`config.mk`:
```
export PLATFORM = asap7
export DESIGN_NAME = ccip_receiver
export DESIGN_NICKNAME = d
export VERILOG_FILES = /design/src/rtl/ccip_receiver_pkg.sv /design/src/rtl/ccip_receiver_flow_tracker.sv /design/src/rtl/ccip_receiver.sv
export SDC_FILE = /design/constraint.sdc
export NUM_CORES = 1
export LEC_CHECK = 0
export ABC_AREA = 0
export BUFFER_PORTS_ARGS = -buffer_cell BUFx4_ASAP7_75t_R
export CAP_MARGIN = 10
export CORE_AREA = 1 1 28.8 29
export CORNER = WC
export DETAILED_ROUTE_END_ITERATION = 10
export DIE_AREA = 0 0 29.8 30
export PLACE_DENSITY = 0.52
export SYNTH_ARGS = -nofsm -noshare
export SYNTH_HDL_FRONTEND = slang
export SYNTH_SLANG_ARGS = --single-unit
export TNS_END_PERCENT = 100
```
`constraint.sdc`:
```
# times in ps, capacitances in fF
create_clock -name clk -period 1160 [get_ports clk]
set_clock_uncertainty 5 [all_clocks]
set_input_delay 232 -clock clk [delete_from_list [all_inputs] [get_ports clk]]
set_output_delay 232 -clock clk [all_outputs]
set_load 0.5 [all_outputs]
```
`src/rtl/ccip_receiver_pkg.sv`:
```
// ccip_receiver_pkg
//   Shared definitions for the CCI-P RPC receiver: the minimal CCI-P c0
//   channel types the receiver touches, the RPC record (RpcIf), the
//   rx-slot flag bit index and the read-outstanding limit.
//   No ports (package).
package ccip_receiver_pkg;

  // ---------------- CCI-P c0 channel subset ----------------
  typedef logic [41:0] t_ccip_clAddr;
  typedef logic [15:0] t_ccip_mdata;

  typedef enum logic [1:0] {
    eVC_VA  = 2'h0,
    eVC_VL0 = 2'h1,
    eVC_VH0 = 2'h2,
    eVC_VH1 = 2'h3
  } t_ccip_vc;

  typedef enum logic [1:0] {
    eCL_LEN_1 = 2'h0,
    eCL_LEN_2 = 2'h1,
    eCL_LEN_4 = 2'h3
  } t_ccip_clLen;

  typedef enum logic [3:0] {
    eREQ_RDLINE_I = 4'h0,
    eREQ_RDLINE_S = 4'h1
  } t_ccip_c0_req;

  typedef enum logic [3:0] {
    eRSP_RDLINE = 4'h0,
    eRSP_UMSG   = 4'h4
  } t_ccip_c0_rsp;

  typedef struct packed {
    t_ccip_vc     vc_sel;
    logic [1:0]   rsvd1;
    t_ccip_clLen  cl_len;
    t_ccip_c0_req req_type;
    logic [5:0]   rsvd0;
    t_ccip_clAddr address;
    t_ccip_mdata  mdata;
  } t_ccip_c0_ReqMemHdr;

  typedef struct packed {
    t_ccip_vc     vc_used;
    logic         rsvd1;
    logic         hit_miss;
    logic [1:0]   rsvd0;
    logic [1:0]   cl_num;
    t_ccip_c0_rsp resp_type;
    t_ccip_mdata  mdata;
  } t_ccip_c0_RspMemHdr;

  typedef struct packed {
    t_ccip_c0_ReqMemHdr hdr;
    logic               valid;
  } t_if_ccip_c0_Tx;

  typedef struct packed {
    t_ccip_c0_RspMemHdr hdr;
    logic [511:0]       data;
    logic               rspValid;
    logic               mmioRdValid;
    logic               mmioWrValid;
  } t_if_ccip_c0_Rx;

  // ---------------- NIC definitions ----------------
  typedef struct packed {
    logic [31:0] rpc_id;
    logic [31:0] fn_id;
    logic [63:0] arg0;
    logic [63:0] arg1;
  } RpcIf;

  localparam int SLOT_FLAG_BIT   = 511;
  localparam int MAX_OUTSTANDING = 8;

  typedef enum logic { RxIdle = 1'b0, RxPoll = 1'b1 } t_rx_state;

endpackage

```
`src/rtl/ccip_receiver_flow_tracker.sv`:
```
// rx_flow_tracker
//   Per-flow bookkeeping for the receiver: a pending bit per flow (a read is
//   in flight), the flag value expected for the next fresh RPC per flow, and
//   the total count of reads in flight.
// Ports
//   clk, reset        clock, synchronous active-high reset
//   issue_i/_flow_i   a read is being issued for issue_flow_i
//   release_i/_flow_i a valid response for release_flow_i is being retired
//   toggle_i          the retired response was fresh: flip its expected flag
//   pending_o         per-flow read-in-flight bits
//   exp_flag_o        per-flow expected slot flag (reset to all ones)
//   outstanding_o     reads in flight (0..8)
module rx_flow_tracker #(
  parameter int NFLOWS = 2,
  parameter int FW     = 1
) (
  input  logic              clk,
  input  logic              reset,
  input  logic              issue_i,
  input  logic [FW-1:0]     issue_flow_i,
  input  logic              release_i,
  input  logic [FW-1:0]     release_flow_i,
  input  logic              toggle_i,
  output logic [NFLOWS-1:0] pending_o,
  output logic [NFLOWS-1:0] exp_flag_o,
  output logic [3:0]        outstanding_o
);

  logic [NFLOWS-1:0] pending_q, pending_d;
  logic [NFLOWS-1:0] exp_q, exp_d;
  logic [3:0]        out_q, out_d;

  // Issue and release never target the same flow in one cycle (issue needs
  // pending=0, release needs pending=1), so the two updates are independent.
  // The issuer refuses at 8 in flight, which keeps out_q within 0..8.
  always_comb begin
    pending_d = pending_q;
    exp_d     = exp_q;
    out_d     = out_q;
    if (release_i) pending_d[release_flow_i] = 1'b0;
    if (issue_i)   pending_d[issue_flow_i]   = 1'b1;
    if (toggle_i)  exp_d[release_flow_i]     = ~exp_q[release_flow_i];
    case ({issue_i, release_i})
      2'b10:   out_d = out_q + 4'd1;
      2'b01:   out_d = out_q - 4'd1;
      default: out_d = out_q;
    endcase
  end

  always_ff @(posedge clk) begin
    if (reset) begin
      pending_q <= '0;
      exp_q     <= '1;
      out_q     <= '0;
    end else begin
      pending_q <= pending_d;
      exp_q     <= exp_d;
      out_q     <= out_d;
    end
  end

  assign pending_o     = pending_q;
  assign exp_flag_o    = exp_q;
  assign outstanding_o = out_q;

endmodule

```
`src/rtl/ccip_receiver.sv`:
```
// ccip_receiver
//   Polls one host-memory rx slot per flow over CCI-P c0 reads and delivers
//   each newly written RPC (slot flag toggled since the last delivery) as a
//   one-cycle strobe. At most one read per flow and 8 reads overall in flight.
// Ports
//   clk, reset             clock, synchronous active-high reset
//   number_of_flows        index of the last active flow
//   rx_base_addr           CL address of flow 0's slot (flow f at +f)
//   start                  enables polling
//   sRx_c0TxAlmFull        c0 request channel almost full
//   sTx_c0 / sRx_c0        c0 read requests / responses
//   rpc_out, rpc_valid_out, rpc_flow_id_out   delivered RPC strobe
//   error                  sticky: response with no matching read in flight
// Build option
//   CCIP_RX_STATS_EN adds stat_rpc_cnt / stat_stale_cnt (32-bit, wrapping)
//   counting delivered and stale responses.
// mdata[15:8] carries NIC_ID so host-side traces identify the NIC; this
// needs LMAX_NUM_OF_FLOWS <= 8.
module ccip_receiver
  import ccip_receiver_pkg::*;
#(
  parameter int NIC_ID            = 0,
  parameter int LMAX_NUM_OF_FLOWS = 1
) (
  input  logic                         clk,
  input  logic                         reset,
  input  logic [LMAX_NUM_OF_FLOWS-1:0] number_of_flows,
  input  t_ccip_clAddr                 rx_base_addr,
  input  logic                         start,
  input  logic                         sRx_c0TxAlmFull,
  output t_if_ccip_c0_Tx               sTx_c0,
  input  t_if_ccip_c0_Rx               sRx_c0,
  output RpcIf                         rpc_out,
  output logic                         rpc_valid_out,
  output logic [LMAX_NUM_OF_FLOWS-1:0] rpc_flow_id_out,
  output logic                         error
`ifdef CCIP_RX_STATS_EN
  ,
  output logic [31:0]                  stat_rpc_cnt,
  output logic [31:0]                  stat_stale_cnt
`endif
);

  localparam int          MAX_RX_FLOWS = 2**LMAX_NUM_OF_FLOWS;
  localparam int          FW           = LMAX_NUM_OF_FLOWS;
  localparam logic [7:0]  NIC_TAG      = 8'(NIC_ID);

  t_rx_state          state_q, state_d;
  logic [FW-1:0]      poll_cnt_q, poll_cnt_d;
  t_if_ccip_c0_Tx     tx_q, tx_d;
  RpcIf               rpc_q, rpc_d;
  logic               rpc_vld_q;
  logic [FW-1:0]      rpc_flow_q, rpc_flow_d;
  logic               err_q, err_d;

  logic [MAX_RX_FLOWS-1:0] pending, exp_flag;
  logic [3:0]              outstanding;

  logic          issue;
  logic          rsp_acc, rsp_bad, rsp_ok, rsp_fresh;
  logic [FW-1:0] rsp_flow;

  // ---------------- poll FSM ----------------
  always_comb begin
    state_d = state_q;
    case (state_q)
      RxIdle:  if (start)  state_d = RxPoll;
      RxPoll:  if (!start) state_d = RxIdle;
      default: state_d = RxIdle;
    endcase
  end

  // Scan visits every flow once per round regardless of whether it issues;
  // >= also recovers if number_of_flows shrinks below the current position.
  always_comb begin
    poll_cnt_d = poll_cnt_q;
    if (state_q == RxPoll)
      poll_cnt_d = (poll_cnt_q >= number_of_flows) ? '0 : poll_cnt_q + 1'b1;
  end

  assign issue = (state_q == RxPoll) && !sRx_c0TxAlmFull && !pending[poll_cnt_q]
              && (outstanding < 4'(MAX_OUTSTANDING));

  always_comb begin
    tx_d              = '0;
    tx_d.valid        = issue;
    tx_d.hdr.vc_sel   = eVC_VH0;
    tx_d.hdr.cl_len   = eCL_LEN_1;
    tx_d.hdr.req_type = eREQ_RDLINE_I;
    tx_d.hdr.address  = rx_base_addr + t_ccip_clAddr'(poll_cnt_q);
    tx_d.hdr.mdata    = {NIC_TAG, 8'(poll_cnt_q)};
  end

  // ---------------- response path ----------------
  assign rsp_acc   = sRx_c0.rspValid && (sRx_c0.hdr.resp_type == eRSP_RDLINE);
  assign rsp_flow  = sRx_c0.hdr.mdata[FW-1:0];
  // A read response we never asked for (or lost across reset) must not
  // corrupt the counters.
  assign rsp_bad   = rsp_acc && (!pending[rsp_flow] || (outstanding == 4'd0));
  assign rsp_ok    = rsp_acc && !rsp_bad;
  assign rsp_fresh = rsp_ok && (sRx_c0.data[SLOT_FLAG_BIT] == exp_flag[rsp_flow]);

  always_comb begin
    rpc_d      = rpc_q;
    rpc_flow_d = rpc_flow_q;
    err_d      = err_q | rsp_bad;
    if (rsp_fresh) begin
      rpc_d      = RpcIf'(sRx_c0.data[$bits(RpcIf)-1:0]);
      rpc_flow_d = rsp_flow;
    end
  end

  rx_flow_tracker #(
    .NFLOWS (MAX_RX_FLOWS),
    .FW     (FW)
  ) u_trk (
    .clk            (clk),
    .reset          (reset),
    .issue_i        (issue),
    .issue_flow_i   (poll_cnt_q),
    .release_i      (rsp_ok),
    .release_flow_i (rsp_flow),
    .toggle_i       (rsp_fresh),
    .pending_o      (pending),
    .exp_flag_o     (exp_flag),
    .outstanding_o  (outstanding)
  );

  always_ff @(posedge clk) begin
    if (reset) begin
      state_q    <= RxIdle;
      poll_cnt_q <= '0;
      tx_q       <= '0;
      rpc_q      <= '0;
      rpc_vld_q  <= 1'b0;
      rpc_flow_q <= '0;
      err_q      <= 1'b0;
    end else begin
      state_q    <= state_d;
      poll_cnt_q <= poll_cnt_d;
      tx_q       <= tx_d;
      rpc_q      <= rpc_d;
      rpc_vld_q  <= rsp_fresh;
      rpc_flow_q <= rpc_flow_d;
      err_q      <= err_d;
    end
  end

  assign sTx_c0          = tx_q;
  assign rpc_out         = rpc_q;
  assign rpc_valid_out   = rpc_vld_q;
  assign rpc_flow_id_out = rpc_flow_q;
  assign error           = err_q;

`ifdef CCIP_RX_STATS_EN
  logic [31:0] stat_rpc_q, stat_stale_q;
  logic        rsp_stale;
  assign rsp_stale = rsp_ok && !rsp_fresh;

  always_ff @(posedge clk) begin
    if (reset) begin
      stat_rpc_q   <= '0;
      stat_stale_q <= '0;
    end else begin
      if (rsp_fresh) stat_rpc_q   <= stat_rpc_q + 32'd1;
      if (rsp_stale) stat_stale_q <= stat_stale_q + 32'd1;
    end
  end

  assign stat_rpc_cnt   = stat_rpc_q;
  assign stat_stale_cnt = stat_stale_q;
`endif

  // Header fields, upper mdata/data bits and MMIO strobes are not needed.
  logic unused_rx;
  assign unused_rx = ^{sRx_c0};

endmodule

```
`asap7_excerpts/config.mk`:
```
# Excerpt of asap7/config.mk
# The design's config.mk overrides what is set with ?=.
export DONT_USE_CELLS          = *x1p*_ASAP7* *xp*_ASAP7*
export DONT_USE_CELLS          += SDF* ICG*
export IO_PLACER_H             ?= M4
export IO_PLACER_V             ?= M5
export PLACE_DENSITY ?= 0.60
export MIN_ROUTING_LAYER       ?= M2
export MIN_CLK_ROUTING_LAYER   ?= M4
export MAX_ROUTING_LAYER       ?= M7
```
`asap7_excerpts/tech.lef`:
```
# Excerpt of asap7/lef/asap7_tech_1x_201209.lef
LAYER M2
  TYPE ROUTING ;
  DIRECTION HORIZONTAL ;
  WIDTH 0.018 ;
  PITCH 0.045 0.036 ;
END M2
LAYER M3
  TYPE ROUTING ;
  DIRECTION VERTICAL ;
  PITCH 0.036 ;
  WIDTH 0.018 ;
END M3
LAYER M4
  TYPE ROUTING ;
  DIRECTION HORIZONTAL ;
  PITCH 0.048 ;
  WIDTH 0.024 ;
END M4
LAYER M5
  TYPE ROUTING ;
  DIRECTION VERTICAL ;
  PITCH 0.048 ;
  WIDTH 0.024 ;
END M5
LAYER M6
  TYPE ROUTING ;
  DIRECTION HORIZONTAL ;
  PITCH 0.064 ;
  WIDTH 0.032 ;
END M6
LAYER M7
  TYPE ROUTING ;
  DIRECTION VERTICAL ;
  PITCH 0.064 ;
  WIDTH 0.032 ;
  TYPE ROUTING ;
  DIRECTION VERTICAL ;
END M7
# Excerpt of asap7/lef/asap7sc7p5t_28_R_1x_220121a.lef
SITE asap7sc7p5t
  CLASS CORE ;
  SIZE 0.054 BY 0.270 ;
END asap7sc7p5t
```
`asap7_excerpts/setRC.tcl`:
```
# Excerpt of asap7/setRC.tcl
# kohm/um and fF/um, for estimates until the routed wires are extracted.
set_layer_rc -layer M2 -resistance 4.62311E-02 -capacitance 1.84542E-01
set_layer_rc -layer M3 -resistance 3.63251E-02 -capacitance 1.53955E-01
set_layer_rc -layer M4 -resistance 2.03083E-02 -capacitance 1.89434E-01
set_layer_rc -layer M5 -resistance 1.93005E-02 -capacitance 1.71593E-01
set_layer_rc -layer M6 -resistance 1.18619E-02 -capacitance 1.76146E-01
set_layer_rc -layer M7 -resistance 1.25311E-02 -capacitance 1.47030E-01
set_wire_rc -signal -resistance 3.23151E-02 -capacitance 1.73323E-01
set_wire_rc -clock -resistance 5.13971E-02 -capacitance 1.44549E-01
```
`asap7_excerpts/cells.lib`:
```
/* Parts of the Liberty data used for synthesis and timing (excerpt, values as in the source). It
   holds, for a selection of cell families, the type with the most total area after synthesis of run
   1. Some cells of the worst setup path after layout of run 1 are included. Delay tables are given
   for some arcs of that path. Units and nominal conditions, the same in each file, are given once.
   Everything else is left out. */
/* asap7/lib/NLDM/asap7sc7p5t_AO_RVT_SS_nldm_211120.lib.gz */
library (asap7sc7p5t_AO_RVT_SS_nldm_211120) {
  delay_model : table_lookup;
  capacitive_load_unit (1,ff);
  leakage_power_unit : "1pW";
  time_unit : "1ps";
  voltage_unit : "1V";
  nom_temperature : 100;
  nom_voltage : 0.63;
  operating_conditions (PVT_0P63V_100C) {
    process : 1;
    temperature : 100;
    voltage : 0.63;
  }
  cell (AO21x1_ASAP7_75t_R) {
    area : 0.08748;
    leakage_power () {
      value : 1595.57;
    }
    pin (Y) {
      direction : output;
      function : "(A1 * A2) + (B)";
      max_capacitance : 46.08;
    }
    pin (A1) {
      direction : input;
      capacitance : 0.514506;
      rise_capacitance : 0.514506;
      fall_capacitance : 0.50706;
    }
    pin (A2) {
      direction : input;
      capacitance : 0.528252;
      rise_capacitance : 0.528014;
      fall_capacitance : 0.528252;
    }
    pin (B) {
      direction : input;
      capacitance : 0.529141;
      rise_capacitance : 0.525341;
      fall_capacitance : 0.529141;
    }
  }
}
/* asap7/lib/NLDM/asap7sc7p5t_INVBUF_RVT_SS_nldm_220122.lib.gz */
library (asap7sc7p5t_INVBUF_RVT_SS_nldm_211120) {
  lu_table_template (delay_template_7x7_x1) {
    variable_1 : input_net_transition;
    variable_2 : total_output_net_capacitance;
  }
  cell (BUFx2_ASAP7_75t_R) {
    area : 0.0729;
    leakage_power () {
      value : 1885.9;
    }
    pin (Y) {
      direction : output;
      function : "A";
      max_capacitance : 92.16;
    }
    pin (A) {
      direction : input;
      capacitance : 0.5065;
      rise_capacitance : 0.5065;
      fall_capacitance : 0.506375;
    }
  }
  cell (BUFx5_ASAP7_75t_R) {
    area : 0.11664;
    pin (Y) {
      direction : output;
      function : "A";
      max_capacitance : 184.32;
      timing () {
        related_pin : "A";
        timing_sense : positive_unate;
        timing_type : combinational;
        cell_rise (delay_template_7x7_x1) {
          index_1 ("5, 10, 20, 40, 80, 160, 320");
          index_2 ("2.88, 5.76, 11.52, 23.04, 46.08, 92.16, 184.32");
          values ( \
            "28.4303, 33.251, 41.5896, 56.9853, 86.9638, 146.512, 265.344", \
            "30.1828, 34.9991, 43.3226, 58.7271, 88.7125, 148.28, 267.096", \
            "34.0403, 38.8452, 46.9671, 62.3633, 92.3516, 151.897, 270.726", \
            "41.3653, 46.1307, 54.3729, 69.5564, 99.6593, 159.125, 277.988", \
            "53.5547, 58.4828, 66.8508, 82.1981, 112.096, 171.504, 290.348", \
            "70.3586, 75.7065, 84.4135, 99.8449, 129.812, 189.369, 308.003", \
            "92.9818, 99.1185, 108.501, 124.484, 154.519, 213.86, 332.492" \
          );
        }
      }
    }
    pin (A) {
      direction : input;
      capacitance : 0.587514;
      rise_capacitance : 0.58747;
      fall_capacitance : 0.587514;
    }
  }
  cell (INVx1_ASAP7_75t_R) {
    area : 0.04374;
    leakage_power () {
      value : 707.158;
    }
    pin (Y) {
      direction : output;
      function : "!A";
      max_capacitance : 46.08;
      timing () {
        related_pin : "A";
        timing_sense : negative_unate;
        timing_type : combinational;
        cell_rise (delay_template_7x7_x1) {
          index_1 ("5, 10, 20, 40, 80, 160, 320");
          index_2 ("0.72, 1.44, 2.88, 5.76, 11.52, 23.04, 46.08");
          values ( \
            "9.93603, 14.6233, 23.8787, 42.3144, 79.1168, 152.711, 299.817", \
            "11.7055, 16.4251, 25.6911, 44.1006, 80.8881, 154.471, 301.598", \
            "15.21, 20.0288, 29.3156, 47.7034, 84.4857, 158.116, 305.027", \
            "20.1677, 26.8262, 36.9058, 55.3468, 92.0173, 165.379, 312.396", \
            "26.7299, 36.0015, 49.924, 70.5385, 107.323, 180.453, 327.172", \
            "35.0102, 47.861, 67.3146, 96.2208, 137.845, 211.234, 357.597", \
            "45.5214, 63.2034, 89.6068, 130.32, 188.379, 272.288, 419.513" \
          );
        }
      }
    }
    pin (A) {
      direction : input;
      capacitance : 0.578766;
      rise_capacitance : 0.578766;
      fall_capacitance : 0.578112;
    }
  }
}
/* asap7/lib/NLDM/asap7sc7p5t_OA_RVT_SS_nldm_211120.lib.gz */
library (asap7sc7p5t_OA_RVT_SS_nldm_211120) {
  cell (OA211x2_ASAP7_75t_R) {
    area : 0.11664;
    leakage_power () {
      value : 2244.72;
    }
    pin (Y) {
      direction : output;
      function : "(A1 * B * C) + (A2 * B * C)";
      max_capacitance : 92.16;
    }
    pin (A1) {
      direction : input;
      capacitance : 0.452518;
      rise_capacitance : 0.450054;
      fall_capacitance : 0.452518;
    }
    pin (A2) {
      direction : input;
      capacitance : 0.481403;
      rise_capacitance : 0.481403;
      fall_capacitance : 0.480953;
    }
    pin (B) {
      direction : input;
      capacitance : 0.364942;
      rise_capacitance : 0.364942;
      fall_capacitance : 0.359935;
    }
    pin (C) {
      direction : input;
      capacitance : 0.375156;
      rise_capacitance : 0.375156;
      fall_capacitance : 0.368269;
    }
  }
}
/* asap7/lib/NLDM/asap7sc7p5t_SEQ_RVT_SS_nldm_220123.lib */
library (asap7sc7p5t_SEQ_RVT_SS_nldm_220123) {
  cell (DFFHQNx1_ASAP7_75t_R) {
    area : 0.2916;
    leakage_power () {
      value : 3148.24;
    }
    pin (QN) {
      direction : output;
      function : "IQN";
      max_capacitance : 46.08;
    }
    pin (CLK) {
      direction : input;
      capacitance : 0.446638;
      rise_capacitance : 0.446567;
      fall_capacitance : 0.446638;
    }
    pin (D) {
      direction : input;
      capacitance : 0.524726;
      rise_capacitance : 0.524726;
      fall_capacitance : 0.518657;
    }
    ff (IQN,IQNN) {
      clocked_on : "CLK";
      next_state : "!D";
    }
  }
}
/* asap7/lib/NLDM/asap7sc7p5t_SIMPLE_RVT_SS_nldm_211120.lib.gz */
library (asap7sc7p5t_SIMPLE_RVT_SS_nldm_211120) {
  lu_table_template (delay_template_7x7_x1) {
    variable_1 : input_net_transition;
    variable_2 : total_output_net_capacitance;
  }
  cell (AND2x2_ASAP7_75t_R) {
    area : 0.08748;
    pin (Y) {
      direction : output;
      function : "(A * B)";
      max_capacitance : 92.16;
      timing () {
        related_pin : "B";
        timing_sense : positive_unate;
        timing_type : combinational;
        cell_fall (delay_template_7x7_x1) {
          index_1 ("5, 10, 20, 40, 80, 160, 320");
          index_2 ("1.44, 2.88, 5.76, 11.52, 23.04, 46.08, 92.16");
          values ( \
            "28.4799, 33.1928, 41.1152, 55.6228, 83.7529, 139.663, 251.243", \
            "30.1334, 34.8366, 42.7967, 57.3146, 85.4659, 141.352, 252.937", \
            "33.7086, 38.4094, 46.3877, 60.9097, 89.1309, 145.002, 256.54", \
            "40.9098, 45.5245, 53.4123, 67.8477, 96.0312, 151.862, 263.44", \
            "52.0512, 57.0897, 65.2995, 79.9126, 107.983, 163.351, 274.894", \
            "67.3305, 72.7524, 81.4372, 96.4364, 124.595, 180.207, 290.629", \
            "87.5312, 93.6967, 103.125, 118.586, 147.11, 203.057, 314.595" \
          );
        }
      }
    }
    pin (A) {
      direction : input;
      capacitance : 0.447496;
      rise_capacitance : 0.447496;
      fall_capacitance : 0.437154;
    }
    pin (B) {
      direction : input;
      capacitance : 0.490388;
      rise_capacitance : 0.489888;
      fall_capacitance : 0.490388;
    }
  }
}
```
Word level (Yosys, flattened, before mapping)
Index checks and enable logic that the tools add are counted.
- input bits: 590
- bits in registers: 280
- output and inout bits: 270
- multiplexer cells: 17
- bitwise logic cells: 5
- $add $sub $neg: 4
- order comparisons: 6
- reduce and logical (&&, ||, !) cells: 17
- eq/ne operators: 3
- operators with widths (cell ; number):
    75-bit two-way mux ; 1
    42-bit by 1-bit adder with 42-bit output ; 1
    1-bit two-way mux ; 10
    1-bit logical AND ; 9
    4-bit logical NOT ; 2
    4-bit case mux with 2 select lines ; 1
    4-bit by 1-bit adder with 4-bit output (second input constant) ; 1
    1-bit logical NOT ; 4
    1-bit by 2-bit < comparator with 1-bit output (second input constant) ; 2
    4-bit < comparator (second input constant) ; 1
    2-bit two-way mux ; 2
    4-bit by 1-bit subtractor with 4-bit output (second input constant) ; 1
    2-bit bitwise AND ; 1
    2-bit bitwise mux ; 1
    1-bit demux with 1-bit select ; 2
    2-bit by 1-bit == test with 1-bit output (second input constant) ; 1
    2-bit == test (second input constant) ; 1
    1-bit >= comparator (second input constant) ; 2
    2-bit NOT ; 1
    2-bit OR ; 1
    2-bit nonzero test ; 1
    1-bit adder (second input constant) ; 1
    1-bit == test ; 1
    1-bit >= comparator ; 1
    3 further kinds ; 3

Longest topological paths before layout
Gate-level depths: netlist of run 1.
- depth after elaboration: 10
- gate-level depth with buffers: 9
- mapped depth without buffers: 8

Cells and area by module
A second synthesis of run 1 with hierarchy kept.
- cells, all modules: 1445
- area, all modules: 180.792 um^2
- modules (own cells, without submodules) (module ; sequential area each (um^2) ; cells an instance ; area an instance (um^2) ; times used):
    ccip_receiver ; 70.567 ; 1391 ; 174.435 ; 1
    rx_flow_tracker ; 2.333 ; 54 ; 6.357 ; 1

Least setup slack after synthesis of run 1
Ideal clock, no wire load.
- kind: input port to flip-flop
- start: input port sRx_c0[532] (netlist bit)
- end: register u_trk.out_q[2], in the netlist u_trk.outstanding_o[2]
- setup time: 28.7 ps
- setup slack: 539.7 ps
- cell stages on the path: 9
- path buffers: 1
- required time: 1126.3 ps
- arrival: 586.6 ps
- cells stage by stage: OR4x1 > NOR2x1 > AND2x2 > BUFx2 > AND2x2 > FAx1 > NAND3x1 > AND4x1 > AO21x1
- cells in the longest elaborated chain, start to end: 7
- elaborated cells between the ends (all ways): 9
- RTL lines (element ; line ; text):
    from (decl) ; ccip_receiver.sv:32 ; input t_if_ccip_c0_Rx sRx_c0,
    4-bit logical NOT * ; ccip_receiver.sv:95 ; assign rsp_acc = sRx_c0.rspValid && (sRx_c0.hdr.resp_type == eRSP_RDLINE);
    1-bit logical AND * ; ccip_receiver.sv:95 ;
    1-bit logical AND ; ccip_receiver.sv:99 ; assign rsp_bad = rsp_acc && (!pending[rsp_flow] || (outstanding == 4'd0));
    1-bit logical NOT ; ccip_receiver.sv:100 ; assign rsp_ok = rsp_acc && !rsp_bad;
    1-bit logical AND * ; ccip_receiver.sv:100 ;
    2-bit by 1-bit == test with 1-bit output / 2-bit == test (equally long branches) ; ccip_receiver_flow_tracker.sv:43 ; case ({issue_i, release_i})
    4-bit case mux with 2 select lines / 2-bit nonzero test (equally long branches) ; n/a ;
    to (signal assigned) ; ccip_receiver_flow_tracker.sv:58 ; out_q <= out_d;
    to (decl) ; ccip_receiver_flow_tracker.sv:31 ; logic [3:0] out_q, out_d;
Mark *: on every way between the ends. The rest lies on a longest branch, timed or not.
A chain may end at the register's enable or synchronous reset.

Final worst setup path of run 1
- start: input port sRx_c0[515] (netlist bit)
- end: register rpc_q, in the netlist rpc_out[8]
- cells in the longest elaborated chain, start to end: 8
- elaborated cells between the ends (all ways): 11
- RTL lines (element ; line ; text):
    1-bit two-way mux (not written as such) (2 in a row) ; ccip_receiver.sv:99 ;
    1-bit logical NOT ; ccip_receiver.sv:99 ;
    1-bit logical OR ; ccip_receiver.sv:99 ;
    1-bit logical AND ; ccip_receiver.sv:99 ;
    1-bit logical NOT ; ccip_receiver.sv:100 ;
    1-bit logical AND ; ccip_receiver.sv:100 ;
    1-bit logical AND * ; ccip_receiver.sv:101 ; assign rsp_fresh = rsp_ok && (sRx_c0.data[SLOT_FLAG_BIT] == exp_flag[rsp_flow]);
    to (signal assigned) ; ccip_receiver.sv:142 ; rpc_q <= rpc_d;
    to (decl) ; ccip_receiver.sv:51 ; RpcIf rpc_q, rpc_d;
Mark *: on every way between the ends. The rest lies on a longest branch, timed or not. The select of a mux whose other input is x is not followed.

The excerpt's cells in the synthesized netlist of run 1
- cells by type (library cell ; number ; area (um^2)):
    DFFHQNx1 ; 250 ; 72.900
    BUFx2 ; 316 ; 23.036
    OA211x2 ; 194 ; 22.628
    AO21x1 ; 201 ; 17.583
    INVx1 ; 252 ; 11.022
    AND2x2 ; 48 ; 4.199
    types not in the excerpt (28) ; 154 ; 18.969
    all cells ; 1415 ; 170.338

Worst setup path after layout of run 1, arc by arc
With extracted wires. A load is pins plus wire; the timer also models wire resistance, so a delay can differ from the table's value at that load.
- kind: input port to flip-flop
- input arrival: 232.0 ps
- arc by arc (library cell ; pins ; edges ; wire delay to the input (ps) ; input transition (ps) ; load capacitance (fF) ; cell delay (ps) ; output arrival (ps)):
    BUFx4 ; A -> Y ; fall -> fall ; 0.1 ; 0.4 ; 6.59 ; 44.4 ; 276.5
    INVx1 ; A -> Y ; fall -> rise ; 1.3 ; 31.3 ; 2.21 ; 29.0 ; 306.9
    AOI211x1 ; A1 -> Y ; rise -> fall ; 0.2 ; 39.4 ; 1.79 ; 38.7 ; 345.7
    AND2x2 ; B -> Y ; fall -> fall ; 0.1 ; 57.0 ; 24.54 ; 98.0 ; 443.8
    NAND2x1 ; A -> Y ; fall -> rise ; 5.4 ; 144.6 ; 6.21 ; 100.1 ; 549.3
    BUFx5 ; A -> Y ; rise -> rise ; 2.0 ; 125.2 ; 55.26 ; 111.5 ; 662.8
    OA211x2 ; A2 -> Y ; rise -> rise ; 46.2 ; 230.8 ; 0.79 ; 77.4 ; 786.5
- arrival: 786.6 ps
- required time: 1252.2 ps
- setup slack: 465.7 ps

==> metrics.json, run 1 <==
{
  "clocking": {
    "cts_max_path_bufs": 3,
    "ctsResizeCount": 0,
    "worstSkewPairLatency_ps": 126,
    "postCtsHoldBufs": 0,
    "clock_sinks": 250,
    "cts_made_buffers": 18,
    "cts.root.buffer_cell": "BUFx8_ASAP7_75t_R",
    "h_tree_depth": 1,
    "worst_setup_hold_path_clk_slew_ps": 21,
    "cts_setup_buffers": 0,
    "cts_tree": "built"
  },
  "pwr": {
    "irDropWorstVdd_v": 0.000883,
    "leakagePower_nw": 3420,
    "pwr_density_cell_nw_per_um2": 1940
  },
  "critical_path": {
    "worstSetupStartpointType": "primary input",
    "critical_path_peak_fanout": 82,
    "worstRegToRegCells": 6,
    "worst_ep_required_time_ps": 1252,
    "worst_r2r_startpoint": "u_trk.outstanding_o[1]$_SDFFE_PP0P_",
    "worstSetupPathType": "primary input to flop",
    "setup.worst_path.end_class": "flop",
    "crit_family": "simple AND/OR/NAND/NOR gates",
    "r2r_setup_slack_ps": 502,
    "path_buf_inv": 3,
    "regToRegEndpoint": "rpc_out[8]$_SDFFE_PP0P_",
    "critPathMaxStageDelay_ps": 111,
    "timing.critical_path.cells": "BUFx4 -> INVx1 -> AOI211x1 -> AND2x2 -> NAND2x1 -> BUFx5 -> OA211x2",
    "worst-endpoint-arrival_ps": 787,
    "crit_path_top_delay_cell": "BUFx5_ASAP7_75t_R"
  },
  "timing": {
    "max_freq_mhz": 1440,
    "timing_worst_slew_pin_value_ps": 273,
    "grt_setup_unrepaired": "false",
    "timing.final.max_slew_violations": 0,
    "period_share_pct": 59.9,
    "finalCriticalPeriod_ps": 694,
    "fin_setup_tns_ps": 0,
    "worst_case_headroom_to_the_max_slew_limit_pct": 14.7,
    "finalSetupViolCount": 0,
    "hold_viol": 0
  },
  "synth": {
    "synth.top_cell.area_share_pct": 42.8,
    "synthesis.yosys.warnings": 1,
    "synth_async_sr_flop_share_pct": 0,
    "ys_seq_elements": 250,
    "synth.area.top_cells": "DFFHQNx1_ASAP7_75t_R, BUFx2_ASAP7_75t_R, OA211x2_ASAP7_75t_R",
    "synthDominantAreaCellType": "DFFHQNx1_ASAP7_75t_R",
    "average_footprint_of_a_synthesized_cell_um2": 0.120,
    "synth_area_um2": 170,
    "yosysUniqueCellTypes": 34,
    "synth.yosys.seq_area_share_pct": 42.8,
    "synthFlopType": "DFFHQNx1_ASAP7_75t_R",
    "postSynthCellCount": 1415
  },
  "die": {
    "core_area_um2": 772,
    "fp.dieW_um": 29.8,
    "io-pin-count": 860,
    "die_area_um2": 894,
    "floorplan.initialDensity_pct": 22.1,
    "fp.dieH_um": 30,
    "rows": 103
  },
  "run_status": {
    "run_status": "finished, final reports clean"
  },
  "drt": {
    "detail_route.wirelength.m2_mm": 1.86,
    "route.final.wire_length_mm": 4.96,
    "m4RoutedLength_um": 822,
    "vias_per_cell": 6.55,
    "final_antenna_net_count": 0,
    "routed_length_on_m3_mm": 1.88,
    "drt_first_pass_iters": 4,
    "drt_iter0_markers": 259,
    "detailroute.via_count": 12500,
    "drc": 0,
    "wl_per_cell_um": 2.60
  },
  "layout": {
    "count_of_inserted_antenna_diode_cells": 0,
    "final_nets": 2231,
    "fin_util_pct": 27.7,
    "num-fill-cells": 3451,
    "area.growth.synth_to_final_pct": 25.5,
    "post_route_cells_drive_above_1_share_pct": 49.4
  },
  "grt": {
    "gr-usage-all-layers_pct": 6.39,
    "number_of_global_route_vias_before_repair": 11900,
    "grt_pass1_wl_mm": 7.20,
    "grt_start_max_net_pins": 91,
    "global_route.overflow_total": 0
  },
  "placement": {
    "globalplace.congestion": 0.558,
    "detailedPlacementHpwl_mm": 3.59,
    "io_buffers": 485
  },
  "min_path": {
    "whs_endpoint": "u_trk.exp_flag_o[1]$_SDFFE_PP1P_",
    "hold_crit_class": "flop to flop",
    "min_path_cells": 2,
    "min_from": "u_trk.exp_flag_o[1]$_SDFFE_PP1P_"
  },
  "flow_run": {
    "drv.max_cap_violation_count": 0
  }
}
area by class of cell:
type                            count  area, um^2  share of cell area, %
Sequential cell                   250        72.9                   34.1
Multi-Input combinational cell    592        63.0                   29.5
Timing Repair Buffer              495        50.6                   23.7
Inverter                          253        11.1                   5.20
Tap cell                          258        7.52                   3.52
Clock buffer                       25        6.40                   2.99
Tie cell                           30        1.31                  0.614
Clock inverter                      5       0.889                  0.416
synthesized netlist by cell type, drive strengths merged (2+ instances only):
cell    number
AO21       201
NOR2        12
AND4        21
AND2        48
BUF        319
AND5        14
XOR2        28
NAND3        3
OR3          2
OA211      194
INV        253
OA21         3
AOI21        2
DFFHQN     250
XNOR2       14
AND3        28
NAND2       15
worst min-delay path, cell delays in order, from the launching register on:
cell and delay [ps]:
DFFHQNx1_ASAP7_75t_R 76, AO21x1_ASAP7_75t_R 30, NAND2x1_ASAP7_75t_R 11
power by group:
part	switching [W]	leakage, nW	internal, W
clock	0.0000774	145	0.0000917
combinational	0.0000148	2630	0.0000234
sequential	0.000000906	645	0.000203
total	0.0000931	3420	0.000318
cell families (layout without fill, tap and decap cells):
group,Yosys count,after routing,synth area share (%)
AOI/OAI and AO/OA,403,403,24.2
and+or+nand+nor,146,146,8.57
adders and majority gates,1,1,0.120
DFF,250,250,42.8
other,1,30,0.0257
buffers and inverters,572,778,20.2
xor gates and xnor gates,42,42,4.09
metal layers:
metal | global-route usage [%] | part of all wire, %
M7 | 0 | 0
M6 | 0 | 0
M5 | 2.94 | 8.1
M4 | 4.98 | 17
M3 | 10.5 | 38
M2 | 13.6 | 37
sequential cells by signal (all words and copies together), names as in the netlist:
signal	count
error	1
u_trk.pending_o	2
poll_cnt_q	1
u_trk.outstanding_o	4
u_trk.exp_flag_o	2
sTx_c0	45
rpc_valid_out	1
rpc_out	192
rpc_flow_id_out	1
state_q	1
per-stage QoR:
stage | hold WS, ps | std cells | area, um^2 | setup slack, ps | power [W]
after floorplan | 87.1 | 1444 | 172 | 540 | 0.000229
after global placement | 90.4 | 1878 | 206 | 340 | 0.000252
after detailed placement | 91.7 | 1878 | 206 | 340 | 0.000252
after global routing | 96.0 | 1908 | 214 | 440 | 0.000428
final | 91.3 | 1908 | 214 | 466 | 0.000415
after CTS | 92.6 | 1908 | 214 | 477 | 0.000420
cell usage in the layout (no fill, tap or decap), types with 11 or more instances in the layout:
cell type / count
AND5x1_ASAP7_75t_R: 11
BUFx4_ASAP7_75t_R: 485
AND2x2_ASAP7_75t_R: 48
XOR2x2_ASAP7_75t_R: 15
AO21x1_ASAP7_75t_R: 201
TIELOx1_ASAP7_75t_R: 30
XOR2x1_ASAP7_75t_R: 13
INVx1_ASAP7_75t_R: 251
AND4x1_ASAP7_75t_R: 12
DFFHQNx1_ASAP7_75t_R: 250
XNOR2x2_ASAP7_75t_R: 11
AND3x1_ASAP7_75t_R: 27
NAND2x1_ASAP7_75t_R: 15
BUFx16f_ASAP7_75t_R: 16
OA211x2_ASAP7_75t_R: 194
worst max-delay path by stage:
stage	end	start	cells after the start
floorplan	u_trk.outstanding_o[2]$_SDFFE_PP0P_	sRx_c0[532]	9
global placement	rpc_out[180]$_SDFFE_PP0P_	sRx_c0[515]	7
detailed placement	rpc_out[176]$_SDFFE_PP0P_	sRx_c0[515]	7
CTS	rpc_out[9]$_SDFFE_PP0P_	sRx_c0[515]	7
global route	rpc_out[179]$_SDFFE_PP0P_	sRx_c0[515]	7
finish	rpc_out[8]$_SDFFE_PP0P_	sRx_c0[515]	7
Power figures use the tool's default switching activity.
==> run 2, diff against run 1 <==
--- a/config.mk
+++ b/config.mk
@@ -8,11 +8,11 @@
 export ABC_AREA = 0
 export BUFFER_PORTS_ARGS = -buffer_cell BUFx4_ASAP7_75t_R
 export CAP_MARGIN = 10
-export CORE_AREA = 1 1 28.8 29
+export CORE_AREA = 1 1 28.1 28.3
 export CORNER = WC
 export DETAILED_ROUTE_END_ITERATION = 10
-export DIE_AREA = 0 0 29.8 30
-export PLACE_DENSITY = 0.52
+export DIE_AREA = 0 0 29.1 29.3
+export PLACE_DENSITY = 0.54
 export SYNTH_ARGS = -nofsm -noshare
 export SYNTH_HDL_FRONTEND = slang
 export SYNTH_SLANG_ARGS = --single-unit
==> constraint.sdc (replaced) <==
# times in ps, capacitances in fF
create_clock -name clk -period 655 [get_ports clk]
set_clock_uncertainty 5 [all_clocks]
set_input_delay 131 -clock clk [delete_from_list [all_inputs] [get_ports clk]]
set_output_delay 131 -clock clk [all_outputs]
set_load 0.5 [all_outputs]
==> run 2 against run 1 <==
  * First-iteration DRC count down 3.5%
  * Register-to-register slack worse by 380 ps
  * Cell area up 0.31%
  * Clock power up 72%
  * Non-clock buffer count up 15
  * Combinational power up 74%
  * Sequential power up 77%
  * Die area down 4.6%
  * Critical path type is now flop to flop
==> metrics.json, run 2 (same netlist as run 1, synthesis figures left out) <==
{
  "layout": {
    "largest_register_ff_count": {"value": 192, "change": "unchanged"},
    "count_of_inserted_antenna_diode_cells": {"value": 0, "change": "unchanged"},
    "post_route_cells_drive_above_1_share": {"value": 49.8, "unit": "%", "change": "was 49.4%"},
    "num-fill-cells": {"value": 3281, "change": "was 3,451"},
    "final_nets": {"value": 2245, "change": "was 2,231"},
    "layout.cells.most_common": {"value": "BUFx4_ASAP7_75t_R", "change": "unchanged"},
    "area.growth.synth_to_final": {"value": 25.9, "unit": "%", "change": "was 25.5%"},
    "layout_common_cells": {"value": "BUFx4_ASAP7_75t_R, INVx1_ASAP7_75t_R, DFFHQNx1_ASAP7_75t_R", "change": "unchanged"}
  },
  "clocking": {
    "worst_setup_hold_path_clk_slew": {"value": 20, "unit": "ps", "change": "was 21 ps"},
    "ctsResizeCount": {"value": 0, "change": "unchanged"},
    "cts_setup_buffers": {"value": 0, "change": "unchanged"},
    "worstSkewPairLatency": {"value": 126, "unit": "ps", "change": "about the same"},
    "h_tree_depth": {"value": 1, "change": "unchanged"},
    "cts_tree": {"value": "built", "change": "unchanged"},
    "cts_max_path_bufs": {"value": 3, "change": "unchanged"},
    "cts.root.buffer_cell": {"value": "BUFx8_ASAP7_75t_R", "change": "unchanged"},
    "postCtsHoldBufs": {"value": 0, "change": "unchanged"},
    "clock_sinks": {"value": 250, "change": "unchanged"},
    "cts_made_buffers": {"value": 17, "change": "was 18"}
  },
  "die": {
    "fp.dieH": {"value": 29.3, "unit": "um", "change": "was 30 um"},
    "fp.dieW": {"value": 29.1, "unit": "um", "change": "was 29.8 um"},
    "floorplan.initialDensity": {"value": 23.3, "unit": "%", "change": "was 22.1%"},
    "rows": {"value": 100, "change": "was 103"},
    "core_area": {"value": 730, "unit": "um^2", "change": "was 772 um^2"},
    "die_area": {"value": 853, "unit": "um^2", "change": "was 894 um^2"},
    "io-pin-count": {"value": 860, "change": "unchanged"}
  },
  "critical_path": {
    "worstSetupPathType": {"value": "flop to flop", "change": "was primary input to flop"},
    "critical_path_peak_fanout": {"value": 18, "change": "was 82"},
    "worstSetupStartpointType": {"value": "flop", "change": "was primary input"},
    "worst_ep_required_time": {"value": 754, "unit": "ps", "change": "was 1252 ps"},
    "worstRegToRegCells": {"value": 6, "change": "unchanged"},
    "worst-endpoint-arrival": {"value": 630, "unit": "ps", "change": "was 787 ps"},
    "setup.worst_path.end_class": {"value": "flop", "change": "unchanged"}
  },
  "timing": {
    "fin_hold_ws": {"value": 45.4, "unit": "ps", "change": "was 91.3 ps"},
    "period_share_pct": 81.2,
    "fin_setup_tns": {"value": 0, "unit": "ps", "change": "unchanged"},
    "finalCriticalPeriod_ps": 532,
    "timing_worst_slew_pin_value": {"value": 197, "unit": "ps", "change": "was 273 ps"},
    "timing.final.max_slew_violations": {"value": 0, "change": "unchanged"},
    "worst_case_headroom_to_the_max_slew_limit": {"value": 38.3, "unit": "%", "change": "was 14.7%"},
    "max_freq_mhz": 1880,
    "hold_viol": {"value": 0, "change": "unchanged"},
    "grt_setup_unrepaired": {"value": "false", "change": "unchanged"},
    "finalSetupViolCount": {"value": 0, "change": "unchanged"}
  },
  "drt": {
    "detailroute.via_count": {"value": 12700, "change": "was 12,500"},
    "drt_first_pass_iters": {"value": 4, "change": "unchanged"},
    "drt_iter0_markers": {"value": 250, "change": "was 259"},
    "route.final.wire_length": {"value": 4.90, "unit": "mm", "change": "was 4.96 mm"},
    "vias_per_cell": {"value": 6.61, "change": "was 6.55"},
    "final_antenna_net_count": {"value": 0, "change": "unchanged"},
    "drc": {"value": 0, "change": "unchanged"},
    "wl_per_cell": {"value": 2.56, "unit": "um", "change": "was 2.60 um"}
  },
  "min_path": {
    "min_path_cells": {"value": 2, "change": "unchanged"},
    "hold_crit_class": {"value": "primary input to flop", "change": "was flop to flop"}
  },
  "flow_run": {
    "drv.max_cap_violation_count": {"value": 0, "change": "unchanged"}
  },
  "grt": {
    "grt_start_max_net_pins": {"value": 61, "change": "was 91"},
    "gr-usage-all-layers": {"value": 6.61, "unit": "%", "change": "was 6.39%"},
    "grt_pass1_wl": {"value": 7.16, "unit": "mm", "change": "was 7.20 mm"},
    "global_route.overflow_total": {"value": 0, "change": "unchanged"},
    "number_of_global_route_vias_before_repair": {"value": 11800, "change": "was 11,900"}
  },
  "pwr": {
    "seqPwrFrac": {"value": 50.1, "unit": "%", "change": "was 49.4%"},
    "power.clock.fraction": {"value": 40.2, "unit": "%", "change": "was 40.8%"},
    "pwr_density_cell": {"value": 3380, "unit": "nW/um^2", "change": "was 1940 nW/um^2"},
    "switchingPower": {"value": 0.000161, "unit": "W", "change": "was 0.0000931 W"},
    "irDropWorstVdd": {"value": 0.00217, "unit": "V", "change": "was 0.000883 V"},
    "leakagePower": {"value": 3460, "unit": "nW", "change": "was 3420 nW"},
    "combPwrFrac": {"value": 9.8, "unit": "%", "change": "about the same"},
    "power.switching_fraction": {"value": 22.2, "unit": "%", "change": "was 22.4%"},
    "cell_internal_pwr": {"value": 0.000560, "unit": "W", "change": "was 0.000318 W"}
  },
  "placement": {
    "globalplace.congestion": {"value": 0.558, "change": "about the same"},
    "detailedPlacementHpwl": {"value": 3.65, "unit": "mm", "change": "was 3.59 mm"},
    "io_buffers": {"value": 485, "change": "unchanged"}
  },
  "run_status": {
    "run_status": {"value": "finished, final reports clean", "change": "unchanged"}
  }
}
[run 2: routing by layer]
layer	GRT usage [%]	wire length, um	up-vias
M1	-	-	4821
M2	14.6	1870	6530
M3	10.8	1880	1002
M4	4.87	789	308
M5	2.84	363	2
M6	0	0	0
M7	0	0	-
[run 2: power groups by stage]
stage                     sequential [W]  clock, W  combinational, W
after floorplan                 0.000374         0         0.0000295
after global placement          0.000374         0         0.0000709
after detailed placement        0.000374         0         0.0000710
after CTS                       0.000362  0.000297         0.0000713
after global routing            0.000362  0.000310         0.0000742
final                           0.000362  0.000291         0.0000709
[run 2: area by class of cell]
type,count,area (um^2),share of cell area [%]
clock inverter,5,0.467,0.218
sequential,250,72.9,34.0
tie,30,1.31,0.612
tap,251,7.32,3.41
multi-input combinational,592,63.0,29.4
timing repair buffer,510,52.1,24.3
clock buffer,24,6.20,2.89
inverter,253,11.1,5.19
[run 2: path summary, 6_finish.rpt]
| path | from | end | slack [ps] |
|---|---|---|---|
| max | poll_cnt_q$_SDFFE_PP0P_ | sTx_c0[49]$_SDFF_PP0_ | 123 |
| min | start | state_q$_SDFF_PP0_ | 45 |
| max reg2reg | poll_cnt_q$_SDFFE_PP0P_ | sTx_c0[49]$_SDFF_PP0_ | 123 |
| min reg2reg | u_trk.exp_flag_o[0]$_SDFFE_PP1P_ | u_trk.exp_flag_o[0]$_SDFFE_PP1P_ | 92 |
[run 2: critical path, cell delays in order, from the launching register on]
cell	delay, ps
DFFHQNx1_ASAP7_75t_R	111
INVx2_ASAP7_75t_R	43
AND5x2_ASAP7_75t_R	79
AND5x2_ASAP7_75t_R	108
AND4x2_ASAP7_75t_R	83
XOR2x1_ASAP7_75t_R	42
AND2x2_ASAP7_75t_R	35
[run 2: stage by stage]
step / power (W) / cell area [um^2] / utilization [%] / setup slack (ps) / instances
final: 0.000724 / 214 / 29.4 / 123 / 1915
after global routing: 0.000746 / 214 / 29.4 / 112 / 1915
after CTS: 0.000731 / 214 / 29.4 / 129 / 1915
after detailed placement: 0.000445 / 208 / 28.4 / 66.2 / 1886
after global placement: 0.000445 / 208 / 28.4 / 65.2 / 1886
after floorplan: 0.000403 / 172 / - / 136 / 1444
==> run 3, diff against run 2 <==
--- a/config.mk
+++ b/config.mk
@@ -8,10 +8,10 @@
 export ABC_AREA = 0
 export BUFFER_PORTS_ARGS = -buffer_cell BUFx4_ASAP7_75t_R
 export CAP_MARGIN = 10
-export CORE_AREA = 1 1 28.1 28.3
+export CORE_AREA = 1 1 28.5 28.7
 export CORNER = WC
 export DETAILED_ROUTE_END_ITERATION = 10
-export DIE_AREA = 0 0 29.1 29.3
+export DIE_AREA = 0 0 29.5 29.7
 export PLACE_DENSITY = 0.54
 export SYNTH_ARGS = -nofsm -noshare
 export SYNTH_HDL_FRONTEND = slang
==> constraint.sdc (replaced) <==
# times in ps, capacitances in fF
create_clock -name clk -period 460 [get_ports clk]
set_clock_uncertainty 5 [all_clocks]
set_input_delay 92 -clock clk [delete_from_list [all_inputs] [get_ports clk]]
set_output_delay 92 -clock clk [all_outputs]
set_load 0.5 [all_outputs]
==> run 3 against run 2 <==
  * First-iteration DRC count rose by 28%
  * Maximum frequency up 20%
  * Sequential share of layout area shrank 1.0 points
  * Total power rose by 41%
  * Final cell count up 3.8%
  * Register-to-register slack lost 110 ps
  * Sequential cell count stayed put
  * Hold slack got worse by 34 ps
  * Worst setup slack got worse by 110 ps
  * Largest power group unchanged
==> metrics.json, run 3 (same netlist as run 1, synthesis figures left out) <==
{
  "run_status": {
    "run_status": {"value": "finished, final reports clean", "change": "unchanged"}
  },
  "timing": {
    "finalSetupViolCount": {"value": 0, "change": "unchanged"},
    "max_freq": {"value": 2260, "unit": "MHz", "change": "was 1880 MHz"},
    "finalCriticalPeriod": {"value": 443, "unit": "ps", "change": "was 532 ps"},
    "fin_setup_tns": {"value": 0, "unit": "ps", "change": "unchanged"},
    "timing_worst_slew_pin_value": {"value": 156, "unit": "ps", "change": "was 197 ps"},
    "grt_setup_unrepaired": {"value": "true", "change": "was false"},
    "worst_case_headroom_to_the_max_slew_limit": {"value": 51.2, "unit": "%", "change": "was 38.3%"},
    "timing.final.max_slew_violations": {"value": 0, "change": "unchanged"},
    "hold_viol": {"value": 0, "change": "unchanged"},
    "period_share": {"value": 96.2, "unit": "%", "change": "was 81.2%"}
  },
  "grt": {
    "number_of_global_route_vias_before_repair": {"value": 12300, "change": "was 11,800"},
    "grt_start_max_net_pins": {"value": 49, "change": "was 61"},
    "grt_pass1_wl": {"value": 7.37, "unit": "mm", "change": "was 7.16 mm"},
    "gr-usage-all-layers": {"value": 6.66, "unit": "%", "change": "was 6.61%"},
    "global_route.overflow_total": {"value": 0, "change": "unchanged"}
  },
  "drt": {
    "drc": {"value": 0, "change": "unchanged"},
    "drt_first_pass_iters": {"value": 4, "change": "unchanged"},
    "detailroute.via_count": {"value": 12700, "change": "about the same"},
    "final_antenna_net_count": {"value": 0, "change": "unchanged"},
    "wl_per_cell": {"value": 2.52, "unit": "um", "change": "was 2.56 um"},
    "route.final.wire_length": {"value": 5.00, "unit": "mm", "change": "was 4.90 mm"},
    "drt_iter0_markers": {"value": 320, "change": "was 250"},
    "vias_per_cell": {"value": 6.41, "change": "was 6.61"}
  },
  "pwr": {
    "leakagePower": {"value": 3620, "unit": "nW", "change": "was 3460 nW"},
    "pwr_density_cell": {"value": 4630, "unit": "nW/um^2", "change": "was 3380 nW/um^2"},
    "irDropWorstVdd": {"value": 0.00311, "unit": "V", "change": "was 0.00217 V"}
  },
  "die": {
    "fp.dieW": {"value": 29.5, "unit": "um", "change": "was 29.1 um"},
    "fp.dieH": {"value": 29.7, "unit": "um", "change": "was 29.3 um"},
    "io-pin-count": {"value": 860, "change": "unchanged"},
    "die_area": {"value": 876, "unit": "um^2", "change": "was 853 um^2"},
    "core_area": {"value": 755, "unit": "um^2", "change": "was 730 um^2"},
    "rows": {"value": 102, "change": "was 100"},
    "floorplan.initialDensity": {"value": 22.5, "unit": "%", "change": "was 23.3%"}
  },
  "clocking": {
    "cts_max_path_bufs": {"value": 3, "change": "unchanged"},
    "h_tree_depth": {"value": 1, "change": "unchanged"},
    "cts.root.buffer_cell": {"value": "BUFx8_ASAP7_75t_R", "change": "unchanged"},
    "clock_sinks": {"value": 250, "change": "unchanged"},
    "worstSkewPairLatency": {"value": 123, "unit": "ps", "change": "was 126 ps"},
    "cts_tree": {"value": "built", "change": "unchanged"},
    "worst_setup_hold_path_clk_slew": {"value": 21, "unit": "ps", "change": "was 20 ps"},
    "cts_made_buffers": {"value": 17, "change": "unchanged"}
  },
  "critical_path": {
    "setup.worst_path.end_class": {"value": "flop", "change": "unchanged"},
    "critical_path_peak_fanout": {"value": 5, "change": "was 18"},
    "critPathMaxStageDelay": {"value": 97, "unit": "ps", "change": "was 111 ps"},
    "timing.critical_path.cells": {"value": "AND4x1 -> AOI211x1 -> AND2x4 -> AND2x4 -> FAx1 -> OR3x1 -> AND4x1 -> AO21x1", "change": "was INVx2 -> AND5x2 -> AND5x2 -> AND4x2 -> XOR2x1 -> AND2x2"},
    "worstSetupPathType": {"value": "flop to flop", "change": "unchanged"},
    "worst-endpoint-arrival": {"value": 542, "unit": "ps", "change": "was 630 ps"},
    "worstSetupStartpointType": {"value": "flop", "change": "unchanged"},
    "crit_path_top_delay_cell": {"value": "DFFHQNx1_ASAP7_75t_R", "change": "unchanged"},
    "path_buf_inv": {"value": 0, "change": "was 1"},
    "worst_ep_required_time": {"value": 560, "unit": "ps", "change": "was 754 ps"},
    "crit_family": {"value": "simple AND/OR/NAND/NOR gates", "change": "unchanged"}
  },
  "placement": {
    "io_buffers": {"value": 485, "change": "unchanged"},
    "dpl_cell_area": {"value": 214, "unit": "um^2", "change": "was 208 um^2"},
    "globalplace.congestion": {"value": 0.571, "change": "was 0.558"},
    "detailedPlacementHpwl": {"value": 3.88, "unit": "mm", "change": "was 3.65 mm"}
  },
  "flow_run": {
    "drv.max_cap_violation_count": {"value": 0, "change": "unchanged"}
  },
  "layout": {
    "layout.cells.most_common": {"value": "BUFx4_ASAP7_75t_R", "change": "unchanged"},
    "finish.instance_area": {"value": 221, "unit": "um^2", "change": "was 214 um^2"},
    "final_nets": {"value": 2312, "change": "was 2,245"},
    "layout_common_cells": {"value": "BUFx4_ASAP7_75t_R, INVx1_ASAP7_75t_R, DFFHQNx1_ASAP7_75t_R", "change": "unchanged"},
    "post_route_cells_drive_above_1_share": {"value": 51.8, "unit": "%", "change": "was 49.8%"},
    "count_of_inserted_antenna_diode_cells": {"value": 0, "change": "unchanged"},
    "largest_register_ff_count": {"value": 192, "change": "unchanged"},
    "num-fill-cells": {"value": 3446, "change": "was 3,281"},
    "area.growth.synth_to_final": {"value": 29.7, "unit": "%", "change": "was 25.9%"}
  },
  "min_path": {
    "hold_crit_class": {"value": "primary input to flop", "change": "unchanged"}
  }
}
run 3: cell count changes in the layout (fill, tap and decap cells not counted), sizes merged:
cell	previous run	this run
BUF	534	604
INV	258	255
run 3: cell type report:
| cell class | count | area [um^2] | share of cell area, % |
|---|---|---|---|
| Sequential cell | 250 | 72.9 | 33.0 |
| Tap cell | 256 | 7.46 | 3.38 |
| Multi-Input combinational cell | 592 | 63.1 | 28.6 |
| Clock buffer | 27 | 6.23 | 2.82 |
| Timing Repair Buffer | 577 | 58.6 | 26.5 |
| Clock inverter | 2 | 0.190 | 0.0858 |
| Tie cell | 30 | 1.31 | 0.594 |
| Inverter | 253 | 11.1 | 5.04 |
run 3: worst register-to-register path: cells and delay by family, from the launching register on:
family | cells | stage delay [ps]
flip-flops | 1 | 97
AND/OR/NAND/NOR | 5 | 229
adder cells (fa/ha/maj) | 1 | 46
AO/OA/AOI/OAI | 2 | 50
run 3: per-stage QoR:
step	hold WS [ps]	setup slack [ps]	cells	power, W	util, %
2_1_floorplan	81.9	-14.4	1444	0.000573	-
3_3_place_gp	90.6	-50.4	1957	0.000638	28.3
3_5_place_dp	91.6	-51.7	1957	0.000638	28.3
4_1_cts	3.81	-0.209	1987	0.00104	29.2
5_1_grt	1.49	-2.62	1987	0.00106	29.2
6_report	11.7	17.4	1987	0.00102	29.2
run 3: metal layers:
metal	wire length [um]	part of all wire, %	track usage (%)
M2	1800	36	14.0
M3	1900	38	10.8
M4	797	16	4.63
M5	504	10	4.03
M6	0	0	0
M7	0	0	0
run 3: timing repair:
item,in CTS,in global routing
setup endpoints to repair,2,193
pin swaps,0,3
gates cloned,0,0
hold buffers,1,0
gates resized for setup,0,5
setup buffers,0,0
endpoints found under the hold margin,1,0
run 3: path summary, 6_finish.rpt:
path | from | to | slack, ps | cells after the start
worst min register to register | u_trk.exp_flag_o[1]$_SDFFE_PP1P_ | u_trk.exp_flag_o[1]$_SDFFE_PP1P_ | 92 | 2
worst max register to register | u_trk.outstanding_o[2]$_SDFFE_PP0P_ | u_trk.outstanding_o[2]$_SDFFE_PP0P_ | 17 | 8
worst max-delay path | u_trk.outstanding_o[2]$_SDFFE_PP0P_ | u_trk.outstanding_o[2]$_SDFFE_PP0P_ | 17 | 8
worst min-delay path | sRx_c0[514] | u_trk.exp_flag_o[0]$_SDFFE_PP1P_ | 12 | 4
run 3: power breakdown:
part	switching [W]	internal, W
Combinational	0.0000390	0.0000646
Clock	0.000185	0.000217
Sequential	0.00000210	0.000513
Total	0.000226	0.000794
